File: src/rtl/junta_digitos.sv
// junta_digitos: sequential packed-BCD to 32-bit binary converter.
// It consumes one decimal digit per clock, most significant digit first:
// acc <= acc*10 + digit.
//
// Handshake: start is sampled only in IDLE. busy is high for the
// N_DIGITOS cycles of a conversion. done is a one-cycle pulse on the
// cycle after value is updated. start while busy is dropped; it is not
// queued. start held high repeats conversions every N_DIGITOS+1 cycles.
//
// Optional feature, macro JUNTA_DIGITOS_CHECK_EN:
//   Defined     - nibbles > 9 are flagged at capture. The completion
//                 edge then reports erro=1 with value=0.
//   Not defined - no check logic is built and erro is tied 0. Nibbles
//                 > 9 weigh arithmetically as-is (0xA counts as 10).
//
// estado_dbg exposes the FSM state: 0 = IDLE, 1 = ACUM.
module junta_digitos #(
  parameter int N_DIGITOS = 8  // legal range 1..9 (10^9-1 fits in 32 bits)
) (
  input  logic                   clk,
  input  logic                   rst_n,
  input  logic                   start,
  input  logic [4*N_DIGITOS-1:0] digitos,
  output logic [31:0]            value,
  output logic                   busy,
  output logic                   done,
  output logic                   erro,
  output logic                   estado_dbg
);

  localparam int         W      = 4 * N_DIGITOS;
  localparam logic [3:0] ULTIMO = 4'(N_DIGITOS - 1);

  typedef enum logic {
    IDLE = 1'b0,
    ACUM = 1'b1
  } estado_t;

  estado_t     state, state_d;
  logic [W-1:0] sr, sr_d;
  logic [31:0] acc, acc_d;
  logic [31:0] acc_mac;
  logic [3:0]  cnt, cnt_d;
  logic [31:0] value_d;
  logic        busy_d;
  logic        done_d;
  logic        captura;   // start accepted on this edge
  logic        fim;       // this edge consumes the last digit
  logic        descarta;  // the running word contained an invalid digit

  assign captura    = (state == IDLE) && start;
  assign fim        = (state == ACUM) && (cnt == ULTIMO);
  assign estado_dbg = state;

`ifdef JUNTA_DIGITOS_CHECK_EN
  logic bad_q, bad_d;
  logic erro_q, erro_d;

  // Flag nibbles > 9 at capture; report the flag at the completion edge.
  always_comb begin
    bad_d  = bad_q;
    erro_d = erro_q;
    if (captura) begin
      bad_d = 1'b0;
      for (int i = 0; i < N_DIGITOS; i++) begin
        if (digitos[4*i +: 4] > 4'd9) bad_d = 1'b1;
      end
    end
    if (fim) erro_d = bad_q;
  end

  // Register the invalid-digit flag and the error output.
  always_ff @(posedge clk or negedge rst_n) begin
    if (!rst_n) begin
      bad_q  <= 1'b0;
      erro_q <= 1'b0;
    end else begin
      bad_q  <= bad_d;
      erro_q <= erro_d;
    end
  end

  assign erro     = erro_q;
  assign descarta = bad_q;
`else
  assign erro     = 1'b0;
  assign descarta = 1'b0;
`endif

  // Next state, datapath and output values.
  always_comb begin
    state_d = state;
    sr_d    = sr;
    acc_d   = acc;
    cnt_d   = cnt;
    value_d = value;
    busy_d  = busy;
    done_d  = 1'b0;
    // Multiply by ten as (acc<<3)+(acc<<1); wraps modulo 2^32.
    acc_mac = (acc << 3) + (acc << 1) + {28'd0, sr[W-1 -: 4]};
    case (state)
      IDLE: begin
        if (start) begin
          state_d = ACUM;
          sr_d    = digitos;
          acc_d   = '0;
          cnt_d   = '0;
          busy_d  = 1'b1;
        end
      end
      ACUM: begin
        acc_d = acc_mac;
        sr_d  = sr << 4;
        cnt_d = cnt + 4'd1;
        if (cnt == ULTIMO) begin
          state_d = IDLE;
          busy_d  = 1'b0;
          done_d  = 1'b1;
          value_d = descarta ? 32'd0 : acc_mac;
        end
      end
      default: begin
        state_d = IDLE;
        busy_d  = 1'b0;
      end
    endcase
  end

  // Register the state, the datapath and all outputs.
  always_ff @(posedge clk or negedge rst_n) begin
    if (!rst_n) begin
      state <= IDLE;
      sr    <= '0;
      acc   <= '0;
      cnt   <= '0;
      value <= '0;
      busy  <= 1'b0;
      done  <= 1'b0;
    end else begin
      state <= state_d;
      sr    <= sr_d;
      acc   <= acc_d;
      cnt   <= cnt_d;
      value <= value_d;
      busy  <= busy_d;
      done  <= done_d;
    end
  end

endmodule
File: config.mk
export PLATFORM = asap7
export DESIGN_NAME = junta_digitos
export DESIGN_NICKNAME = d
export VERILOG_FILES = /design/src/rtl/junta_digitos.sv
export SDC_FILE = /design/constraint.sdc
export NUM_CORES = 1
export LEC_CHECK = 0
export BUFFER_PORTS_ARGS = -buffer_cell BUFx2_ASAP7_75t_R
export CORE_ASPECT_RATIO = 1.1
export CORE_MARGIN = 0.5
export CORE_UTILIZATION = 60
export CORNER = WC
export CTS_CLUSTER_SIZE = 8
export DETAILED_ROUTE_END_ITERATION = 16
export PLACE_DENSITY = 0.81
export SLEW_MARGIN = 20
export SYNTH_ARGS = -nofsm -noshare
export SYNTH_HDL_FRONTEND = slang
export SYNTH_SLANG_ARGS = --single-unit
export TNS_END_PERCENT = 5
File: constraint.sdc
# times in ps, capacitances in fF
create_clock -name clk -period 2130 [get_ports clk]
set_input_delay 106.5 -clock clk [delete_from_list [all_inputs] [get_ports clk]]
set_output_delay 106.5 -clock clk [all_outputs]
set_load 0.5 [all_outputs]
# --- Word level (Yosys, flattened, before mapping) ---
# Index checks and enable logic that the tools add are counted.
totals:
  reg_bits: 102
  word_cells: 30
  input_bits: 35
classes:
  n_reduce_logical: 2
  n_mux: 14
  eq_ne: 3
  addsub: 3
  bitwise_logic: 1
op_table:
  columns: ["cell", "count"]
  rows:
  - ["32-bit case mux with 2 select lines", 1]
  - ["31-bit case mux with 2 select lines", 1]
  - ["32-bit adder", 1]
  - ["32-bit by 4-bit adder with 32-bit output", 1]
  - ["32-bit two-way mux", 1]
  - ["31-bit two-way mux", 1]
  - ["4-bit case mux with 2 select lines", 1]
  - ["1-bit two-way mux", 6]
  - ["4-bit by 1-bit adder with 4-bit output (second input constant)", 1]
  - ["4-bit by 3-bit equality test with 1-bit output (second input constant)", 1]
  - ["4-bit two-way mux", 1]
  - ["1-bit case mux with 2 select lines", 2]
  - ["2-bit AND reduction", 2]
  - ["2-bit by 1-bit inequality test with 1-bit output (second input constant)", 1]
  - ["2-bit inequality test (second input constant)", 1]
  - ["1-bit inverter", 1]

# --- Logic depth before layout (Yosys ltp) ---
# Gate-level depths: netlist of run 1.
logic_depth:
  depth_word: 3
  mapped_depth: 14
  mapped_depth_nobuf: 13

# --- Least setup slack after synthesis of run 1 ---
# No wires, ideal clock.
synth_path:
  path_type: "register to register"
  start: "register acc[0]"
  end: "register value[28]"
  n_path_buf: 0
  setup_slack_ps: 1365.9
  path_stages_with_launch: 13
  required_time_ps: 2095.2
  arrival_ps: 729.3
  setup_time_ps: 34.8
  path_cell_list: "DFFASRHQNx1 FAx1 FAx1 INVx1 OA211x2 AOI221x1 AO221x1 AO31x2 AO21x1 OA21x2 OA31x2 XNOR2x1 AO21x1"
synth_via:
  elab_chain_len: 2
synth_rtl:
  columns: ["item", "line_no", "source"]
  rows:
  - ["start: declaration", "41", "logic [31:0] acc, acc_d;"]
  - ["start signal: assignment", "134", "acc <= '0;"]
  - ["start signal: assignment", "142", "acc <= acc_d;"]
  - ["32-bit adder", "100", "acc_mac = (acc << 3) + (acc << 1) + {28'd0, sr[W-1 -: 4]};"]
  - ["32-bit by 4-bit adder with 32-bit output", "100", null]
  - ["end signal: assignment", "144", "value <= value_d;"]
  - ["end: declaration", "24", "output logic [31:0] value,"]
# Every way passes these cells.
# A chain may end at the register's enable or synchronous reset.

# --- Worst setup path after layout of run 1 ---
layout_path:
  start: "register acc[2]"
  end: "register value[28]"
# Same word-level chain as after synthesis.

==> results of run 1 <==
==> sequential cells by signal, summed over array words and instances (netlist names) <==
signal	count
busy	1
sr	32
acc	31
value	32
estado_dbg	1
cnt	4
done	1
==> cells by family after synthesis <==
| family | after synthesis | share of synthesized area (%) |
|---|---|---|
| adders and majority gates | 23 | 2.626 |
| AOI/OAI and AO/OA | 262 | 24.24 |
| DFF | 102 | 32.10 |
| and+or+nand+nor | 298 | 22.03 |
| buffers and inverters | 161 | 7.649 |
| other | 2 | 0.07262 |
| xor gates and xnor gates | 84 | 11.28 |
==> cell usage after synthesis, types with 2 or more instances <==
cell / instances
AOI221x1: 3
BUFx3: 2
DFFASRHQNx1: 102
AOI22x1: 11
AND3x1: 65
XNOR2x2: 48
INVx1: 90
AND4x1: 3
OA21x2: 24
XOR2x2: 28
XNOR2x1: 7
AND2x2: 59
AO32x1: 7
NOR2x1: 30
OAI22x1: 3
OR3x1: 46
AO21x1: 83
MAJx2: 21
FAx1: 2
OR4x1: 3
OA22x2: 2
AO221x1: 3
BUFx2: 68
AOI21x1: 43
OA31x2: 4
AO22x1: 4
OAI21x1: 24
AO21x2: 7
OR2x2: 27
NAND2x1: 60
OA211x2: 40
==> cell type report <==
| type | instances | area [um^2] |
|---|---|---|
| clock inverters | 5 | 0.7144 |
| inverters | 90 | 3.995 |
| clock buffers | 11 | 1.166 |
| fillers | 1042 | 64.84 |
| flip-flops and latches | 102 | 38.67 |
| multi-input cells | 667 | 72.49 |
| tie cells | 103 | 4.505 |
| well taps | 108 | 3.149 |
| repair buffers | 80 | 6.517 |
==> per-layer routing <==
layer	GRT usage, %	vias to the layer above	wire length (um)
M1	-	3265	-
M2	29.70	4850	809
M3	26.60	582	1247
M4	2.089	62	247
M5	2.339	0	41
M6	0	0	0
M7	0	-	0
==> path summary, 6_finish.rpt <==
| kind | end | cells past startpoint | slack, ps | start |
|---|---|---|---|---|
| setup / recovery | value[28] | 12 | 1267 | acc[2] |
| hold / removal | sr[9] | 1 | 24 | rst_n |
| setup reg to reg | value[28] | 12 | 1267 | acc[2] |
| hold reg to reg | sr[27] | 1 | 74 | sr[23] |
| max in group asynchronous | value[13] | 4 | 1887 | rst_n |
| min in group clk | sr[0] | 2 | 45 | digitos[0] |
==> through the flow <==
stage               cell area (um^2)  hold slack (ps)  instances  setup WS [ps]
global route                   131.2            29.00       1166           1231
global placement               128.5            79.22       1146           1294
detailed placement             128.5            80.58       1146           1275
floorplan                      124.9            77.73       1033           1366
finish                         131.2            24.42       1166           1267
CTS                            130.3            32.71       1162           1270
==> key figures, run 1 <==
Detailed routing
  – TritonRoute pass-1 iters: 4
  – Routed WL: around 2300 um
  – DR vias: 8,759
  – DR iter-0 viols: ~220
  – Antenna-violating nets left: 0
  – Vias per inst: between 7 and 8
  – DRC viols: 0
  – DR WL/cell: approximately 2.0 um

Clock network
  – Clock Sinks: about 100
  – Post-CTS Hold Buffers: 0
  – TritonCTS Buffers: 9
  – CTS root buf: BUFx4
  – Worst-Skew Late Latency: about 100 ps
  – CTS tree: done
  – Clock transition at path regs: a little under 50 ps
  – Longest Clk Path Bufs: 2
  – H-tree depth: 3
  – Post-CTS setup buffers: 0
  – Post-CTS sizing: 0

GRT
  – First-pass GRT wire length: ~3700 um
  – Via count of the first global-routing pass: roughly 8,000
  – Largest net degree at the start of global routing: 71
  – Tot GR Track Use: roughly an eighth
  – GRT overflow: 0

Layout
  – Final Core Density: 66.93%
  – Share of layout cells above drive strength 1: 34.59%
  – Area Growth Syn to Fin: 8.920%
  – Total Nets Final: 1,090
  – N_diodes: 0
  – Most frequent cells in the layout: DFFASRHQNx1, TIEHIx1, INVx1

Timing
  – Max Freq: between 1000 and 1500 MHz
  – Unrepaired setup endpoints after global routing: false
  – Post-route clock period utilization: between 40% and 50%
  – Final setup viols: 0
  – Fin. Hold Viols: 0
  – Final Critical Period: roughly 860 ps
  – Setup TNS: 0 ps
  – Worst relative slew slack: 23.44%
  – Max Slew Vio Count: 0
  – Clk_skew: 8.334 ps
  – Slew @ Worst Pin: around 240 ps

Min path
  – Hold Crit Class: input port to asynchronous set/reset pin

Worst setup path
  – Critical path class: flop to flop
  – CP delay by family, top: compound AO/OA/AOI/OAI gates
  – WP buf/inv: 1
  – Max incr delay on CP: approximately 180 ps
  – Crit path required time: approximately 2200 ps
  – Critical path startpoint category: flop
  – Worst path cell trace: FAx1 -> FAx1 -> INVx1 -> OA211x2 -> AOI221x1 -> AO221x1 -> AO31x2 -> AO21x1 -> OA21x2 -> OA31x2 -> XNOR2x1 -> AO21x1
  – Crit-path slowest cell: FAx1
  – Crit. End Element: flop
  – Critical-path maximum fanout: 8
  – Crit path DAT: between 900 and 1000 ps

Floorplan
  – I/O pins: a little over 70
  – Number of placement rows: between 50 and 60
  – Die Y: roughly 16 um
  – Die area: about 230 um^2
  – Starting Density: between 60% and 70%
  – Core area: a little under 200 um^2
  – DIE WIDTH: between 10 and 15 um

Place
  – Routability congestion estimate: ~0.56
  – Detail Placement HPWL: roughly 1600 um
  – PortBufs: between 60 and 70

Yosys
  – Number of synthesized register bits: between 100 and 150
  – Yosys cell types: between 40 and 50
  – Post-Syn Area per Cell: roughly 0.13 um^2
  – Sequential fraction of the synthesis area: about a third
  – Synth Warn #: 1
  – Main flop type after synthesis: DFFASRHQNx1
  – Async SR Flop Fraction: 100.0%
  – Area share of the largest cell type after synthesis: 32.10%
  – Cells after Synth: 932
  – Synthesized cell area: about 120 um^2
  – Area contributors post-synth: DFFASRHQNx1, XNOR2x2, AO21x1
  – Post-synth top area cell: DFFASRHQNx1

Outcome
  – Outcome: completed

Run
  – Maxcap violations: 0
Power of run 1 is left out: the tool's default activity adds up to more than one toggle a clock period on the data nets, which glitch-free logic cannot reach.
==> run 2: changes to the inputs <==
==> constraint.sdc (replaced) <==
# times in ps, capacitances in fF
create_clock -name clk -period 835 [get_ports clk]
set_input_delay 41.75 -clock clk [delete_from_list [all_inputs] [get_ports clk]]
set_output_delay 41.75 -clock clk [all_outputs]
set_load 0.5 [all_outputs]
==> key figures, run 2 (synthesis gave the netlist of run 1 again) <==
Clock network
  – Clock transition at path regs: between 40 and 50 ps
  – H-tree depth: 3
  – Clock Sinks: ~100
  – Longest Clk Path Bufs: 2
  – TritonCTS Buffers: 9
  – Post-CTS sizing: 0
  – CTS root buf: BUFx4
  – CTS tree: done
  – Worst-Skew Late Latency: 102 ps

Worst setup path
  – Critical-path maximum fanout: 4
  – Crit-path slowest cell: FAx1
  – Critical path class: flop to flop
  – Critical path startpoint category: flop
  – R2R Setup Slk: between 50 and 60 ps
  – Worst path cell trace: FAx1 -> FAx1 -> INVx1 -> OA211x2 -> AOI221x1 -> AO221x1 -> AO31x2 -> AO21x1 -> OA21x2 -> OA31x2 -> XNOR2x1 -> AO21x1
  – R2R Path End: value[28]
  – FF-to-FF Start: sr[31]
  – Max incr delay on CP: between 100 and 150 ps
  – Crit. End Element: flop
  – Crit path DAT: 858 ps
  – R2R depth: 12
  – Crit path required time: 915 ps

Place
  – Detail Placement HPWL: approximately 1600 um
  – Routability congestion estimate: about 0.56
  – PortBufs: 69
  – DP Cell Count: ~1,200

Layout
  – Total Nets Final: 1,142
  – Share of layout cells above drive strength 1: 37.66%
  – N_diodes: 0
  – Most common cell after layout, fill and taps aside: BUFx2
  – Area Growth Syn to Fin: 12.61%
  – Most frequent cells in the layout: BUFx2, DFFASRHQNx1, TIEHIx1
  – Final cell count without fillers: between 1,000 and 1,500
  – Largest registers: sr: 32 flops, value: 32 flops, acc: 31 flops

Timing
  – Final setup viols: 0
  – Post-route clock period utilization: between 90% and 100%
  – Setup TNS: 0 ps
  – Worst relative slew slack: ~30%
  – Slew @ Worst Pin: about 220 ps
  – Fin. Hold Viols: 0
  – Max Slew Vio Count: 0
  – Clk_skew: 8.863 ps
  – Max Freq: around 1300 MHz
  – Final Critical Period: around 780 ps
  – Unrepaired setup endpoints after global routing: false

Floorplan
  – Die Y: between 15 and 20 um
  – I/O pins: 71
  – Die area: about 230 um^2
  – Number of placement rows: 54
  – Starting Density: between 60% and 70%
  – DIE WIDTH: 14.51 um
  – Core area: approximately 200 um^2

Min path
  – Worst Hold Path EP: sr[2]
  – Hold Path Stages: 3
  – Hold Crit Class: input port to flop
  – Hold Path Origin: digitos[2]

Outcome
  – Outcome: completed

Detailed routing
  – TritonRoute pass-1 iters: 4
  – Vias per inst: about 7.3
  – DR iter-0 viols: just under 300
  – DR vias: 8,941
  – M3 Wirelength: 1255 um
  – Routed WL: around 2400 um
  – DR WL/cell: a little under 2 um
  – Antenna-violating nets left: 0
  – M2 wire length: 842 um
  – DRC viols: 0
  – Routed wl M4: roughly 230 um

GRT
  – GRT overflow: 0
  – Largest net degree at the start of global routing: roughly 70
  – Via count of the first global-routing pass: about 8,000
  – Tot GR Track Use: about an eighth
  – First-pass GRT wire length: around 3800 um

Run
  – Maxcap violations: 0
## run 2: cell type report
cell class,instances,area (um^2)
multi-input combinational,667,72.49
clock inverter,5,1.196
clock buffer,11,1.166
timing repair buffer,132,10.48
tie,103,4.505
fill,1055,60.39
tap,108,3.149
inverter,90,3.995
sequential,102,38.67
## run 2: critical path, delay by kind of cell, from the launching register on
family | cells | cell delay (ps)
AO/OA/AOI/OAI | 8 | 362
XOR/XNOR | 1 | 34
adder cells (fa/ha/maj) | 2 | 201
buffers and inverters | 1 | 42
flip-flops | 1 | 115
## run 2: per-stage QoR
stage               worst slack, ps  utilization [%]  hold slack [ps]  instance area (um^2)
floorplan                     70.89                -            13.50                 124.9
detailed placement            26.79            65.96            79.80                 129.3
CTS                           20.50            68.39            3.392                 134.1
global placement              43.49            65.96            79.01                 129.3
global route                  24.92            69.20           0.1420                 135.7
finish                        56.69            69.20            6.402                 135.7
## run 2: timing repair
item / in CTS / in global routing
endpoints found under the setup margin: 0 / 8
hold buffers: 33 / 3
setup buffers: 0 / 2
endpoints found under the hold margin: 98 / 34
## run 2: worst max-delay path by stage
stage                 from   endpoint  depth (start not counted)
floorplan           acc[0]  value[28]                         12
global placement    acc[0]    acc[28]                         12
detailed placement  acc[0]    acc[28]                         12
CTS                 acc[0]  value[28]                         12
global route        sr[31]  value[28]                         12
finish              sr[31]  value[28]                         12
## run 2: metal layers
layer,GRT usage (%),vias to the layer above,part of all wire (%)
M1,-,3367,-
M2,30.13,4975,36
M3,26.96,547,53
M4,1.571,52,9.6
M5,2.049,0,1.3
M6,0,0,0
M7,0,-,0
Power of run 2 is left out for the same reason.
